**config.mk**
```make
export PLATFORM = asap7
export DESIGN_NAME = nw_traceback
export DESIGN_NICKNAME = d
export VERILOG_FILES = /design/src/rtl/nw_traceback.sv
export SDC_FILE = /design/constraint.sdc
export NUM_CORES = 1
export LEC_CHECK = 0
export BUFFER_PORTS_ARGS = -buffer_cell BUFx2_ASAP7_75t_R
export CORE_UTILIZATION = 45
export CORNER = WC
export DETAILED_ROUTE_END_ITERATION = 7
export PLACE_DENSITY = 0.77
export SKIP_LAST_GASP = 1
export SLEW_MARGIN = 20
export SYNTH_ARGS = -nofsm -noshare
export SYNTH_HDL_FRONTEND = slang
export SYNTH_SLANG_ARGS = --single-unit
```
**constraint.sdc**
```tcl
# times in ps, capacitances in fF
create_clock -name clk -period 570 [get_ports clk]
set_input_delay 85.5 -clock clk [delete_from_list [all_inputs] [get_ports clk]]
set_output_delay 85.5 -clock clk [all_outputs]
set_load 0.5 [all_outputs]
```
**src/rtl/nw_traceback.sv**
```systemverilog
// Needleman-Wunsch traceback: walks the direction matrix from (N,N) to (0,0), one step pulse per move.
// Interior move 3 cycles (read, wait, decode), boundary move 1 cycle; en_traceB low aborts, ending holds until it falls.
module nw_traceback #(
    parameter int N      = 8,
    parameter int IDX_W  = 4,
    parameter int ADDR_W = 7
) (
    input  logic              clk,
    input  logic              rst,
    input  logic              en_traceB,
    output logic              dir_rd_en,
    output logic [ADDR_W-1:0] dir_addr,
    input  logic [1:0]        dir_data,
    output logic              step_valid,
    output logic [1:0]        step_op,
    output logic [IDX_W-1:0]  step_i,
    output logic [IDX_W-1:0]  step_j,
    output logic              ending,
    output logic              err
);

    localparam logic [2:0] S_IDLE   = 3'd0;
    localparam logic [2:0] S_CHECK  = 3'd1;
    localparam logic [2:0] S_WAIT   = 3'd2;
    localparam logic [2:0] S_DECODE = 3'd3;
    localparam logic [2:0] S_DONE   = 3'd4;

    localparam logic [1:0] OP_DIAG = 2'b00;
    localparam logic [1:0] OP_UP   = 2'b01;
    localparam logic [1:0] OP_LEFT = 2'b10;

    localparam logic [IDX_W-1:0]  IDX_N   = IDX_W'(N);
    localparam logic [IDX_W-1:0]  IDX_ONE = IDX_W'(1);
    localparam logic [ADDR_W-1:0] ROW_LEN = ADDR_W'(N + 1);

    logic [2:0]        state_q, state_d;
    logic [IDX_W-1:0]  i_q, i_d, j_q, j_d;
    logic              rd_en_q, rd_en_d;
    logic [ADDR_W-1:0] addr_q, addr_d;
    logic              step_vld_q, step_vld_d;
    logic [1:0]        step_op_q, step_op_d;
    logic [IDX_W-1:0]  step_i_q, step_i_d, step_j_q, step_j_d;
    logic              ending_q, ending_d;
    logic              err_q, err_d;
    logic [ADDR_W-1:0] addr_calc;

    assign addr_calc = ADDR_W'(i_q) * ROW_LEN + ADDR_W'(j_q);

    always_comb begin
        state_d    = state_q;
        i_d        = i_q;
        j_d        = j_q;
        rd_en_d    = 1'b0;
        addr_d     = addr_q;
        step_vld_d = 1'b0;
        step_op_d  = step_op_q;
        step_i_d   = step_i_q;
        step_j_d   = step_j_q;
        ending_d   = ending_q;
        err_d      = err_q;
        case (state_q)
            S_IDLE: begin
                if (en_traceB) begin
                    i_d     = IDX_N;
                    j_d     = IDX_N;
                    err_d   = 1'b0;
                    state_d = S_CHECK;
                end
            end
            S_CHECK: begin
                if (!en_traceB) begin
                    state_d = S_IDLE;
                end else if (i_q == '0 && j_q == '0) begin
                    ending_d = 1'b1;
                    state_d  = S_DONE;
                end else if (i_q == '0) begin
                    // First row: only LEFT is possible, no memory access needed
                    step_vld_d = 1'b1;
                    step_op_d  = OP_LEFT;
                    step_i_d   = i_q;
                    step_j_d   = j_q;
                    j_d        = j_q - IDX_ONE;
                end else if (j_q == '0) begin
                    step_vld_d = 1'b1;
                    step_op_d  = OP_UP;
                    step_i_d   = i_q;
                    step_j_d   = j_q;
                    i_d        = i_q - IDX_ONE;
                end else begin
                    rd_en_d = 1'b1;
                    addr_d  = addr_calc;
                    state_d = S_WAIT;
                end
            end
            S_WAIT: begin
                state_d = en_traceB ? S_DECODE : S_IDLE;
            end
            S_DECODE: begin
                if (!en_traceB) begin
                    state_d = S_IDLE;
                end else if (dir_data == 2'b11) begin
                    err_d    = 1'b1;
                    ending_d = 1'b1;
                    state_d  = S_DONE;
                end else begin
                    step_vld_d = 1'b1;
                    step_op_d  = dir_data;
                    step_i_d   = i_q;
                    step_j_d   = j_q;
                    if (dir_data != OP_LEFT) i_d = i_q - IDX_ONE;
                    if (dir_data != OP_UP)   j_d = j_q - IDX_ONE;
                    state_d    = S_CHECK;
                end
            end
            S_DONE: begin
                if (!en_traceB) begin
                    ending_d = 1'b0;
                    state_d  = S_IDLE;
                end
            end
            default: state_d = S_IDLE;
        endcase
    end

    always_ff @(posedge clk or posedge rst) begin
        if (rst) begin
            state_q    <= S_IDLE;
            i_q        <= '0;
            j_q        <= '0;
            rd_en_q    <= 1'b0;
            addr_q     <= '0;
            step_vld_q <= 1'b0;
            step_op_q  <= '0;
            step_i_q   <= '0;
            step_j_q   <= '0;
            ending_q   <= 1'b0;
            err_q      <= 1'b0;
        end else begin
            state_q    <= state_d;
            i_q        <= i_d;
            j_q        <= j_d;
            rd_en_q    <= rd_en_d;
            addr_q     <= addr_d;
            step_vld_q <= step_vld_d;
            step_op_q  <= step_op_d;
            step_i_q   <= step_i_d;
            step_j_q   <= step_j_d;
            ending_q   <= ending_d;
            err_q      <= err_d;
        end
    end

    assign dir_rd_en  = rd_en_q;
    assign dir_addr   = addr_q;
    assign step_valid = step_vld_q;
    assign step_op    = step_op_q;
    assign step_i     = step_i_q;
    assign step_j     = step_j_q;
    assign ending     = ending_q;
    assign err        = err_q;

endmodule

```
**asap7_excerpts/config.mk**
```make
# From asap7/config.mk (excerpt)
# A value set with ?= is a default, which the design's own settings replace.
export DONT_USE_CELLS          = *x1p*_ASAP7* *xp*_ASAP7*
export DONT_USE_CELLS          += SDF* ICG*
export IO_PLACER_H             ?= M4
export IO_PLACER_V             ?= M5
export MIN_ROUTING_LAYER       ?= M2
export MIN_CLK_ROUTING_LAYER   ?= M4
export MAX_ROUTING_LAYER       ?= M7
```
**asap7_excerpts/tech.lef**
```lef
# From asap7/lef/asap7_tech_1x_201209.lef (excerpt)
LAYER M2
  TYPE ROUTING ;
  DIRECTION HORIZONTAL ;
  WIDTH 0.018 ;
  PITCH 0.045 0.036 ;
END M2
LAYER M3
  TYPE ROUTING ;
  DIRECTION VERTICAL ;
  PITCH 0.036 ;
  WIDTH 0.018 ;
END M3
LAYER M4
  TYPE ROUTING ;
  DIRECTION HORIZONTAL ;
  PITCH 0.048 ;
  WIDTH 0.024 ;
END M4
LAYER M5
  TYPE ROUTING ;
  DIRECTION VERTICAL ;
  PITCH 0.048 ;
  WIDTH 0.024 ;
END M5
LAYER M6
  TYPE ROUTING ;
  DIRECTION HORIZONTAL ;
  PITCH 0.064 ;
  WIDTH 0.032 ;
END M6
LAYER M7
  TYPE ROUTING ;
  DIRECTION VERTICAL ;
  PITCH 0.064 ;
  WIDTH 0.032 ;
  TYPE ROUTING ;
  DIRECTION VERTICAL ;
END M7
# From asap7/lef/asap7sc7p5t_28_R_1x_220121a.lef (excerpt)
SITE asap7sc7p5t
  CLASS CORE ;
  SIZE 0.054 BY 0.270 ;
END asap7sc7p5t
```
**asap7_excerpts/setRC.tcl**
```tcl
# From asap7/setRC.tcl (excerpt)
# Resistance in kohm and capacitance in fF, per um of wire. Final timing uses extracted values instead.
set_layer_rc -layer M2 -resistance 4.62311E-02 -capacitance 1.84542E-01
set_layer_rc -layer M3 -resistance 3.63251E-02 -capacitance 1.53955E-01
set_layer_rc -layer M4 -resistance 2.03083E-02 -capacitance 1.89434E-01
set_layer_rc -layer M5 -resistance 1.93005E-02 -capacitance 1.71593E-01
set_layer_rc -layer M6 -resistance 1.18619E-02 -capacitance 1.76146E-01
set_layer_rc -layer M7 -resistance 1.25311E-02 -capacitance 1.47030E-01
set_wire_rc -signal -resistance 3.23151E-02 -capacitance 1.73323E-01
set_wire_rc -clock -resistance 5.13971E-02 -capacitance 1.44549E-01
```
**asap7_excerpts/cells.lib**
```liberty
/* Excerpt of the cell library that the flow read, with its values unchanged. Cells: for some kinds
   of gate, the type with the most total area after synthesis (run 1). It also covers part of the
   worst setup path after layout (run 1). Some of that path's arcs have their delay table, with only
   the index points near the path's slews and loads. Where several tables fit an arc's edges, the
   slowest sets its delay; tables that set no delay on this path are left out. Units and nominal
   conditions, the same in each file, are given once. Everything else is left out. */
/* asap7/lib/NLDM/asap7sc7p5t_AO_RVT_SS_nldm_211120.lib.gz */
library (asap7sc7p5t_AO_RVT_SS_nldm_211120) {
  delay_model : table_lookup;
  capacitive_load_unit (1,ff);
  leakage_power_unit : "1pW";
  time_unit : "1ps";
  voltage_unit : "1V";
  input_threshold_pct_fall : 50;
  input_threshold_pct_rise : 50;
  nom_temperature : 100;
  nom_voltage : 0.63;
  output_threshold_pct_fall : 50;
  output_threshold_pct_rise : 50;
  slew_lower_threshold_pct_fall : 10;
  slew_lower_threshold_pct_rise : 10;
  slew_upper_threshold_pct_fall : 90;
  slew_upper_threshold_pct_rise : 90;
  operating_conditions (PVT_0P63V_100C) {
    process : 1;
    temperature : 100;
    voltage : 0.63;
  }
  cell (AOI21x1_ASAP7_75t_R) {
    area : 0.11664;
    leakage_power () {
      value : 1808.77;
    }
    pin (Y) {
      direction : output;
      function : "(!A1 * !B) + (!A2 * !B)";
    }
    pin (A1) {
      direction : input;
      capacitance : 1.02945;
      rise_capacitance : 1.02081;
      fall_capacitance : 1.02945;
    }
    pin (A2) {
      direction : input;
      capacitance : 0.885352;
      rise_capacitance : 0.885352;
      fall_capacitance : 0.883103;
    }
    pin (B) {
      direction : input;
      capacitance : 1.06635;
      rise_capacitance : 1.06635;
      fall_capacitance : 1.06424;
    }
  }
}
/* asap7/lib/NLDM/asap7sc7p5t_OA_RVT_SS_nldm_211120.lib.gz */
library (asap7sc7p5t_OA_RVT_SS_nldm_211120) {
  lu_table_template (delay_template_7x7_x1) {
    variable_1 : input_net_transition;
    variable_2 : total_output_net_capacitance;
  }
  cell (OA211x2_ASAP7_75t_R) {
    area : 0.11664;
    leakage_power () {
      value : 2244.72;
    }
    pin (Y) {
      direction : output;
      function : "(A1 * B * C) + (A2 * B * C)";
    }
    pin (A1) {
      direction : input;
      capacitance : 0.452518;
      rise_capacitance : 0.450054;
      fall_capacitance : 0.452518;
    }
    pin (A2) {
      direction : input;
      capacitance : 0.481403;
      rise_capacitance : 0.481403;
      fall_capacitance : 0.480953;
    }
    pin (B) {
      direction : input;
      capacitance : 0.364942;
      rise_capacitance : 0.364942;
      fall_capacitance : 0.359935;
    }
    pin (C) {
      direction : input;
      capacitance : 0.375156;
      rise_capacitance : 0.375156;
      fall_capacitance : 0.368269;
    }
  }
  cell (OA21x2_ASAP7_75t_R) {
    area : 0.10206;
    pin (Y) {
      direction : output;
      function : "(A1 * B) + (A2 * B)";
      timing () {
        related_pin : "A2";
        timing_sense : positive_unate;
        timing_type : combinational;
        cell_rise (delay_template_7x7_x1) {
          index_1 ("10, 20");
          index_2 ("1.44, 2.88");
          values ( \
            "31.1378, 36.9426", \
            "34.4244, 40.1702" \
          );
        }
      }
    }
    pin (A1) {
      direction : input;
      capacitance : 0.513005;
      rise_capacitance : 0.508331;
      fall_capacitance : 0.513005;
    }
    pin (A2) {
      direction : input;
      capacitance : 0.542924;
      rise_capacitance : 0.542924;
      fall_capacitance : 0.542145;
    }
    pin (B) {
      direction : input;
      capacitance : 0.531608;
      rise_capacitance : 0.531608;
      fall_capacitance : 0.525547;
    }
  }
}
/* asap7/lib/NLDM/asap7sc7p5t_SEQ_RVT_SS_nldm_220123.lib */
library (asap7sc7p5t_SEQ_RVT_SS_nldm_220123) {
  lu_table_template (delay_template_7x7) {
    variable_1 : input_net_transition;
    variable_2 : total_output_net_capacitance;
  }
  cell (DFFASRHQNx1_ASAP7_75t_R) {
    area : 0.37908;
    leakage_power () {
      value : 4004.39;
    }
    pin (QN) {
      direction : output;
      function : "IQN";
      timing () {
        related_pin : "CLK";
        timing_sense : non_unate;
        timing_type : rising_edge;
        cell_fall (delay_template_7x7) {
          index_1 ("40, 80");
          index_2 ("0.72, 1.44, 2.88");
          values ( \
            "92.7843, 102.134, 116.347", \
            "103.8, 113.186, 127.4" \
          );
        }
      }
    }
    pin (CLK) {
      direction : input;
      capacitance : 0.433982;
      rise_capacitance : 0.433982;
      fall_capacitance : 0.433396;
    }
    pin (D) {
      direction : input;
      capacitance : 0.527811;
      rise_capacitance : 0.527811;
      fall_capacitance : 0.521693;
    }
    pin (RESETN) {
      direction : input;
      capacitance : 0.704025;
      rise_capacitance : 0.704025;
      fall_capacitance : 0.701066;
    }
    pin (SETN) {
      direction : input;
      capacitance : 1.02641;
      rise_capacitance : 1.02641;
      fall_capacitance : 1.0259;
    }
    ff (IQN,IQNN) {
      clear : "!SETN";
      clocked_on : "CLK";
      next_state : "!D";
      preset : "!RESETN";
    }
  }
}
/* asap7/lib/NLDM/asap7sc7p5t_SIMPLE_RVT_SS_nldm_211120.lib.gz */
library (asap7sc7p5t_SIMPLE_RVT_SS_nldm_211120) {
  lu_table_template (delay_template_7x7_x1) {
    variable_1 : input_net_transition;
    variable_2 : total_output_net_capacitance;
  }
  cell (FAx1_ASAP7_75t_R) {
    area : 0.20412;
    pin (CON) {
      direction : output;
      function : "(!A * !B) + (!A * !CI) + (!B * !CI)";
      timing () {
        related_pin : "A";
        timing_sense : negative_unate;
        timing_type : combinational;
        when : "(!B * CI)";
        cell_fall (delay_template_7x7_x1) {
          index_1 ("40, 80");
          index_2 ("1.44, 2.88");
          values ( \
            "37.3013, 50.1019", \
            "46.6109, 60.6849" \
          );
        }
      }
    }
    pin (SN) {
      direction : output;
      function : "(A * B * !CI) + (A * !B * CI) + (!A * B * CI) + (!A * !B * !CI)";
    }
    pin (A) {
      direction : input;
      capacitance : 1.68142;
      rise_capacitance : 1.68142;
      fall_capacitance : 1.67812;
    }
    pin (B) {
      direction : input;
      capacitance : 1.83977;
      rise_capacitance : 1.83875;
      fall_capacitance : 1.83977;
    }
    pin (CI) {
      direction : input;
      capacitance : 1.3961;
      rise_capacitance : 1.3915;
      fall_capacitance : 1.3961;
    }
  }
  cell (OR5x1_ASAP7_75t_R) {
    area : 0.11664;
    pin (Y) {
      direction : output;
      function : "(A) + (B) + (C) + (D) + (E)";
      timing () {
        related_pin : "E";
        timing_sense : positive_unate;
        timing_type : combinational;
        cell_fall (delay_template_7x7_x1) {
          index_1 ("20, 40, 80");
          index_2 ("0.72, 1.44");
          values ( \
            "73.7134, 80.7947", \
            "76.7967, 83.8743", \
            "81.9727, 89.0235" \
          );
        }
      }
    }
    pin (A) {
      direction : input;
      capacitance : 0.483058;
      rise_capacitance : 0.483058;
      fall_capacitance : 0.480976;
    }
    pin (B) {
      direction : input;
      capacitance : 0.434739;
      rise_capacitance : 0.428503;
      fall_capacitance : 0.434739;
    }
    pin (C) {
      direction : input;
      capacitance : 0.433194;
      rise_capacitance : 0.425076;
      fall_capacitance : 0.433194;
    }
    pin (D) {
      direction : input;
      capacitance : 0.434474;
      rise_capacitance : 0.424912;
      fall_capacitance : 0.434474;
    }
    pin (E) {
      direction : input;
      capacitance : 0.47167;
      rise_capacitance : 0.461119;
      fall_capacitance : 0.47167;
    }
  }
  cell (XOR2x2_ASAP7_75t_R) {
    area : 0.16038;
    pin (Y) {
      direction : output;
      function : "(A * !B) + (!A * B)";
      timing () {
        related_pin : "B";
        timing_sense : negative_unate;
        timing_type : combinational;
        when : "A";
        cell_rise (delay_template_7x7_x1) {
          index_1 ("20, 40, 80, 160");
          index_2 ("1.44, 2.88");
          values ( \
            "53.2917, 59.2748", \
            "59.9333, 65.8999", \
            "69.838, 75.7896", \
            "83.8464, 89.8655" \
          );
        }
      }
    }
    pin (A) {
      direction : input;
      capacitance : 0.847255;
      rise_capacitance : 0.783507;
      fall_capacitance : 0.847255;
    }
    pin (B) {
      direction : input;
      capacitance : 0.901156;
      rise_capacitance : 0.901156;
      fall_capacitance : 0.893152;
    }
  }
}
```
# The excerpt's cells in the synthesized netlist (run 1)

Cells by type:

| cell                          | number | total area (um^2) |
|---|---|---|
| DFFASRHQNx1                   | 32     | 12.131 |
| OA211x2                       | 16     | 1.866 |
| AOI21x1                       | 15     | 1.750 |
| OA21x2                        | 12     | 1.225 |
| FAx1                          | 3      | 0.612 |
| XOR2x2                        | 3      | 0.481 |
| OR5x1                         | 1      | 0.117 |
| types not in the excerpt (30) | 133    | 11.781 |
| all cells                     | 215    | 29.962 |

# Worst setup path after layout (run 1), arc by arc

Loads are pin plus wire capacitance. Wire resistance can move a delay away from a plain table lookup.

Path kind: flip-flop to flip-flop
Launch clock arrival: 74.8 ps

Arcs:

| cell        | timing arc | transitions  | input wire delay (ps) | slew at the input (ps) | fanout | output load (fF) | cell delay (ps) |
|---|---|---|---|---|---|---|---|
| DFFASRHQNx1 | CLK -> QN  | rise -> fall | 0.0                   | 46.1                   | 2      | 1.23             | 101.1 |
| INVx1       | A -> Y     | fall -> rise | 0.1                   | 41.5                   | 2      | 2.49             | 34.6 |
| FAx1        | A -> CON   | rise -> fall | 0.2                   | 45.4                   | 3      | 2.61             | 49.0 |
| MAJx2       | C -> Y     | fall -> fall | 0.4                   | 69.4                   | 3      | 1.89             | 59.0 |
| OR5x1       | E -> Y     | fall -> fall | 0.2                   | 24.0                   | 1      | 1.05             | 77.6 |
| NAND2x1     | A -> Y     | fall -> rise | 0.1                   | 31.0                   | 1      | 1.53             | 29.8 |
| FAx1        | CI -> CON  | rise -> fall | 0.1                   | 34.9                   | 1      | 0.98             | 32.3 |
| XOR2x2      | B -> Y     | fall -> rise | 0.1                   | 43.7                   | 1      | 0.67             | 57.6 |
| OA21x2      | A2 -> Y    | rise -> rise | 0.1                   | 17.4                   | 1      | 0.66             | 30.4 |

Data arrival time: 547.4 ps
Data required time: 617.0 ps
Path slack: 69.6 ps

==> results of run 1 <==
==> worst max-delay path, delay by kind of cell, from the launching register on <==
family / cells / cell delay [ps]
simple gates: 2 / 107
buf+inv: 1 / 35
compound gates: 1 / 30
flops: 1 / 101
xor+xnor: 1 / 58
fa+ha+maj: 3 / 140
==> sequential cells by signal, summed over array words and instances, names as in the netlist <==
register,flops
dir_addr,7
i_q,4
j_q,4
step_i,4
step_j,4
state_q,3
step_op,2
dir_rd_en,1
ending,1
err,1
step_valid,1
==> cell families (layout without fill, tap and decap cells) <==
logic type,after synthesis,in the layout,synth area share
other cells,1,32,0.00146
flops,32,32,0.405
compound gates,67,67,0.260
buf+inv,52,76,0.105
simple gates,50,50,0.156
xor+xnor,8,8,0.0433
fa+ha+maj,5,5,0.0292
==> worst paths after layout <==
path | start | endpoint | slack, ps | depth (start not counted)
max in group asynchronous | rst | state_q[1] | 462 | 2
min | rst | step_valid | 56 | 2
min in group clk | en_traceB | state_q[2] | 63 | 3
max | i_q[1] | dir_addr[6] | 70 | 8
max reg2reg | i_q[1] | dir_addr[6] | 70 | 8
min reg2reg | step_j[3] | step_j[3] | 82 | 1
==> per-layer routing <==
layer | routed length (µm) | vias to the layer above | part of all wire
M1 | - | 795 | -
M2 | 192 | 1146 | 0.38
M3 | 256 | 92 | 0.51
M4 | 45 | 11 | 0.089
M5 | 10 | 0 | 0.020
M6 | 0 | 0 | 0
M7 | 0 | - | 0
==> power groups by stage <==
stage	registers [mW]	clock network (mW)	logic, mW
6_report	0.108	0.0328	0.185
5_1_grt	0.110	0.0345	0.195
4_1_cts	0.108	0.0333	0.185
3_5_place_dp	0.110	0	0.185
3_3_place_gp	0.109	0	0.183
2_1_floorplan	0.102	0	0.170
==> synth_stat cells, types with 3 or more instances <==
cell,instances
BUFx3,3
AO21x1,9
FAx1,3
AND4x1,3
NAND2x1,9
AND2x2,5
XNOR2x2,4
OA21x2,12
OR3x1,11
NOR2x1,7
BUFx2,6
XOR2x2,3
DFFASRHQNx1,32
OAI22x1,3
AOI21x1,15
OA211x2,16
BUFx6f,4
OAI21x1,4
AND3x1,7
INVx1,36
==> area by class of cell <==
type,instances,area [µm²]
repair buffers,32,2.33
flip-flops and latches,32,12.1
multi-input cells,130,14.6
fillers,351,28.9
inverters,37,1.65
tie cells,32,1.40
well taps,58,1.69
clock buffers,7,0.714
==> per-stage QoR <==
stage               std cells  instance area [µm²]  hold slack, ps  total power, mW
floorplan                 246                 31.3            80.7            0.272
global placement          321                 33.8            83.5            0.292
detailed placement        321                 33.8            84.3            0.294
CTS                       328                 34.6            57.0            0.327
global route              328                 34.6            57.9            0.340
finish                    328                 34.6            55.8            0.326
==> metrics.yaml, run 1 <==
global_route:
  use_m4: 0.0250
  m2_usage: 0.140
  grt_overflow: 0
  grt_use_total: 0.0645
  grt.busiest_layer: "M2"
  grt_pass1_vias: 1888
  grt_pass1_wl_um: 854
  grt_max_degree: 33
  grtUsagem3: 0.133
final_layout:
  post-route-util: 0.545
  final_nets: 278
  areaGrowthSynthToFinish_pct: 15.3
  final_cell_mix: "BUFx2, INVx1, DFFASRHQNx1, TIEHIx1, OA211x2"
  drive_above_1_share: 0.330
  antenna_cells: 0
  layout_commonest_cell: "BUFx2"
clock_tree:
  clk_latency_ps: 75
  cts.sinks: 32
  cts_hold_buffers: 0
  cts_resized: 0
  root_buffer: "BUFx2"
  max-clock-path-buffers: 2
  post_cts.repair.setup_buffers: 0
  cts_buffers: 5
  cts_tree: "done"
  htree_num_levels: 2
  clk_pin_slew_worst_paths_ps: 46
power_and_ir_drop:
  p_leak_nw: 320
  p_int_uw: 193
  swShare: 0.407
  seqPwrFrac: 0.331
  ir_drop_mv: 1.84
  p_sw_uw: 132
  powerDensity_mw_per_mm2: 9420
  combPwrFrac: 0.568
  p_clk_frac: 0.101
flow_run:
  maxCapViolCount: 0
worst_setup_path:
  cp_common_cell: "FAx1"
  cp_slowest_cell: "DFFASRHQNx1"
  path_cells: "INVx1 -> FAx1 -> MAJx2 -> OR5x1 -> NAND2x1 -> FAx1 -> XOR2x2 -> OA21x2"
  critPathMaxStageDelay_ps: 101
  end_kind: "flop"
  arrival_ps: 547
  required_ps: 617
  path_class: "flop to flop"
  cp_max_fo: 3
  cp-start-kind: "flop"
yosys:
  syn_avg_cell_area_um2: 0.139
  synth_area_leader_cell: "DFFASRHQNx1"
  synth_area_um2: 30.0
  netlist.area_leader.share: 0.405
  synth_flop_cell: "DFFASRHQNx1"
  ys_seq_area_frac: 0.405
  synthCells: 215
  ys_warn_count: 1
  netlist_top_cells_area: "DFFASRHQNx1, OA211x2, AOI21x1, INVx1, OA21x2"
  synth-seq-cells: 32
  async_reset_ff_frac: 1.00
  synth.distinct_cells: 37
placed_design:
  place_ws_ps: 81.9
  gp_congestion: 0.523
  place_hpwl_um: 375
  numPortBuffers: 25
hold_path:
  hp-class: "primary input to async pin"
detailed_routing:
  first_iter_violations: 54
  viasPerCell: 6.23
  postRouteAntennaNets: 0
  wl_um: 504
  dr.pass1.iters: 4
  drc_errors: 0
  wl_per_cell_um: 1.54
  vias: 2044
die:
  row_count: 29
  die_x_um: 10.2
  die_area_um2: 103
  die_y_um: 10.2
  coreArea_um2: 63.4
  start_util: 0.472
  io_pins: 26
sta:
  setup_slack_ps: 69.6
  fin_crit_sh: 0.878
  maxSlewViolCount: 0
  rsz0062_at_grt: "false"
  fmax_mhz: 2000
  finalHoldViolations: 0
  setup_tns_ps: 0
  setup_viol: 0
  fin_worst_skew_ps: 7.11
  relSlewSlack: 0.339
  worst_pin_slew_ps: 211
  min_period_ps: 500
outcome:
  status: "finished clean"
Power figures use the tool's default switching activity.
==> run 2: changes to the inputs <==
--- a/config.mk
+++ b/config.mk
@@ -6,10 +6,10 @@
 export NUM_CORES = 1
 export LEC_CHECK = 0
 export BUFFER_PORTS_ARGS = -buffer_cell BUFx2_ASAP7_75t_R
-export CORE_UTILIZATION = 45
+export CORE_UTILIZATION = 47
 export CORNER = WC
 export DETAILED_ROUTE_END_ITERATION = 7
-export PLACE_DENSITY = 0.77
+export PLACE_DENSITY = 0.79
 export SKIP_LAST_GASP = 1
 export SLEW_MARGIN = 20
 export SYNTH_ARGS = -nofsm -noshare
==> run 2 against run 1 <==
Compared with the run above: combinational power about the same; non-clock buffer count decreased by 1; wire length decreased by 0.79%; maximum frequency decreased by 4.4%; register-to-register slack got worse by 23 ps; core utilization increased by 1.4 points; first-iteration DRC count decreased by 15%; power increased by 2.0%; highest routed layer unchanged.
==> metrics.yaml, run 2 (synthesis gave the netlist of run 1 again) <==
detailed_routing:
  first_iter_violations: 46  # was 54
  vias: 2066  # was 2044
  wl_per_cell_um: 1.52  # was 1.54 µm
  postRouteAntennaNets: 0  # unchanged
  wl_um: 500  # was 504 µm
  viasPerCell: 6.30  # was 6.23
  dr.pass1.iters: 4  # unchanged
  drc_errors: 0  # unchanged
die:
  row_count: 29  # unchanged
  die_area_um2: 99.7  # was 103 µm²
  coreArea_um2: 62.2  # was 63.4 µm²
  die_y_um: 9.98  # was 10.2 µm
  die_x_um: 9.98  # was 10.2 µm
  start_util: 0.482  # was 0.472
  io_pins: 26  # unchanged
power_and_ir_drop:
  swShare: 0.400  # was 0.407
  ir_drop_mv: 2.13  # was 1.84 mV
  total_power_uw: 332  # was 326 µW
  p_clk_frac: 0.123  # was 0.101
  p_int_uw: 199  # was 193 µW
  seqPwrFrac: 0.327  # was 0.331
  powerDensity_mw_per_mm2: 9570  # was 9420 mW/mm²
  combPwrFrac: 0.550  # was 0.568
  p_sw_uw: 133  # was 132 µW
  p_leak_nw: 323  # was 320 nW
sta:
  relSlewSlack: 0.331  # was 0.339
  min_period_ps: 523  # was 500 ps
  setup_slack_ps: 46.6  # was 69.6 ps
  fmax_mhz: 1910  # was 2000 MHz
  finalHoldViolations: 0  # unchanged
  setup_viol: 0  # unchanged
  fin_worst_skew_ps: 6.54  # was 7.11 ps
  fin_crit_sh: 0.918  # was 0.878
  setup_tns_ps: 0  # unchanged
  maxSlewViolCount: 0  # unchanged
  worst_pin_slew_ps: 214  # was 211 ps
  rsz0062_at_grt: "false"  # unchanged
clock_tree:
  max-clock-path-buffers: 2  # unchanged
  cts_hold_buffers: 0  # unchanged
  cts_resized: 0  # unchanged
  cts_tree: "done"  # unchanged
  post_cts.repair.setup_buffers: 0  # unchanged
  root_buffer: "BUFx2"  # unchanged
  cts.sinks: 32  # unchanged
  htree_num_levels: 2  # unchanged
  cts_buffers: 5  # unchanged
  clk_pin_slew_worst_paths_ps: 48  # was 46 ps
  clk_latency_ps: 76  # was 75 ps
global_route:
  grt_pass1_vias: 1785  # was 1888
  grt_use_total: 0.0635  # was 0.0645
  grt_max_degree: 33  # unchanged
  grt_overflow: 0  # unchanged
  grt_pass1_wl_um: 818  # was 854 µm
worst_setup_path:
  critPathMaxStageDelay_ps: 123  # was 101 ps
  r2r_start: "j_q[1]"  # was i_q[1]
  cp-start-kind: "flop"  # unchanged
  cp_max_fo: 5  # was 3
  required_ps: 619  # was 617 ps
  r2r_slack_ps: 47  # was 70 ps
  cp_common_cell: "FAx1"  # unchanged
  timing.rr.end: "dir_addr[6]"  # unchanged
  ff2ff_path_depth: 8  # unchanged
  arrival_ps: 573  # was 547 ps
  path_cells: "INVx1 -> FAx1 -> MAJx2 -> OR5x1 -> NAND2x1 -> FAx1 -> XOR2x2 -> OA21x2"  # unchanged
  path_class: "flop to flop"  # unchanged
  cp_slowest_cell: "DFFASRHQNx1"  # unchanged
  crit_start: "j_q[1]"  # was i_q[1]
  end_kind: "flop"  # unchanged
placed_design:
  numPortBuffers: 25  # unchanged
  gp_congestion: 0.524  # was 0.523
  place_ws_ps: 52.8  # was 81.9 ps
  place_hpwl_um: 376  # was 375 µm
  dpl-instance-area_um2: 33.8  # about the same
  dp_cells: 320  # was 321
final_layout:
  seqCellArea_um2: 12.1  # unchanged
  largest_reg_flops: 7  # unchanged
  final_nets: 277  # was 278
  fin_area_um2: 34.7  # was 34.6 µm²
  layout_commonest_cell: "BUFx2"  # unchanged
  areaGrowthSynthToFinish_pct: 15.9  # was 15.3%
  fillers: 342  # was 351
  antenna_cells: 0  # unchanged
  final_cells: 328  # unchanged
  drive_above_1_share: 0.330  # unchanged
  final_cell_mix: "BUFx2, INVx1, DFFASRHQNx1, TIEHIx1, OA211x2"  # unchanged
  multi_input_area_um2: 14.6  # unchanged
hold_path:
  hp-class: "primary input to async pin"  # unchanged
flow_run:
  maxCapViolCount: 0  # unchanged
outcome:
  status: "finished clean"  # unchanged
-- run 2: cell type report --
type | count | area share
multi-input cells | 130 | 0.422
flip-flops and latches | 32 | 0.349
repair buffers | 31 | 0.0651
well taps | 58 | 0.0487
inverters | 37 | 0.0475
tie cells | 32 | 0.0403
clock buffers | 8 | 0.0273
-- run 2: layer usage --
layer  global-route usage  routed length (µm)  part of all wire
M5                 0.0154                   9             0.018
M2                  0.144                 184              0.37
M7                      0                   0                 0
M6                      0                   0                 0
M3                  0.124                 250              0.50
M4                 0.0263                  56              0.11
-- run 2: stage by stage --
step	util	hold WS (ps)
floorplan	-	80.7
global placement	0.543	83.6
detailed placement	0.543	83.9
CTS	0.559	54.5
global route	0.559	55.6
finish	0.559	53.4
-- run 2: how the worst max path moves through the flow --
| stage | to | slack (ps) | cells after the start |
|---|---|---|---|
| CTS | dir_addr[6] | 44 | 8 |
| global route | dir_addr[5] | 15 | 8 |
| global placement | dir_addr[6] | 62 | 8 |
| detailed placement | dir_addr[5] | 53 | 8 |
| finish | dir_addr[6] | 47 | 8 |
| floorplan | dir_addr[6] | 37 | 9 |
-- run 2: worst max-delay path: cells and delay by family, from the launching register on --
kind	cells	cell delay [ps]
buffers and inverters	1	37
and+or+nand+nor	2	107
xor gates and xnor gates	1	57
DFF	1	123
AOI/OAI and AO/OA	1	30
adders and majority gates	3	143
-- run 2: power groups by stage --
| stage | Sequential [mW] | Clock (mW) | Combinational (mW) |
|---|---|---|---|
| detailed placement | 0.111 | 0 | 0.183 |
| floorplan | 0.102 | 0 | 0.170 |
| global placement | 0.110 | 0 | 0.181 |
| global route | 0.111 | 0.0428 | 0.193 |
| finish | 0.109 | 0.0407 | 0.183 |
| CTS | 0.109 | 0.0410 | 0.183 |
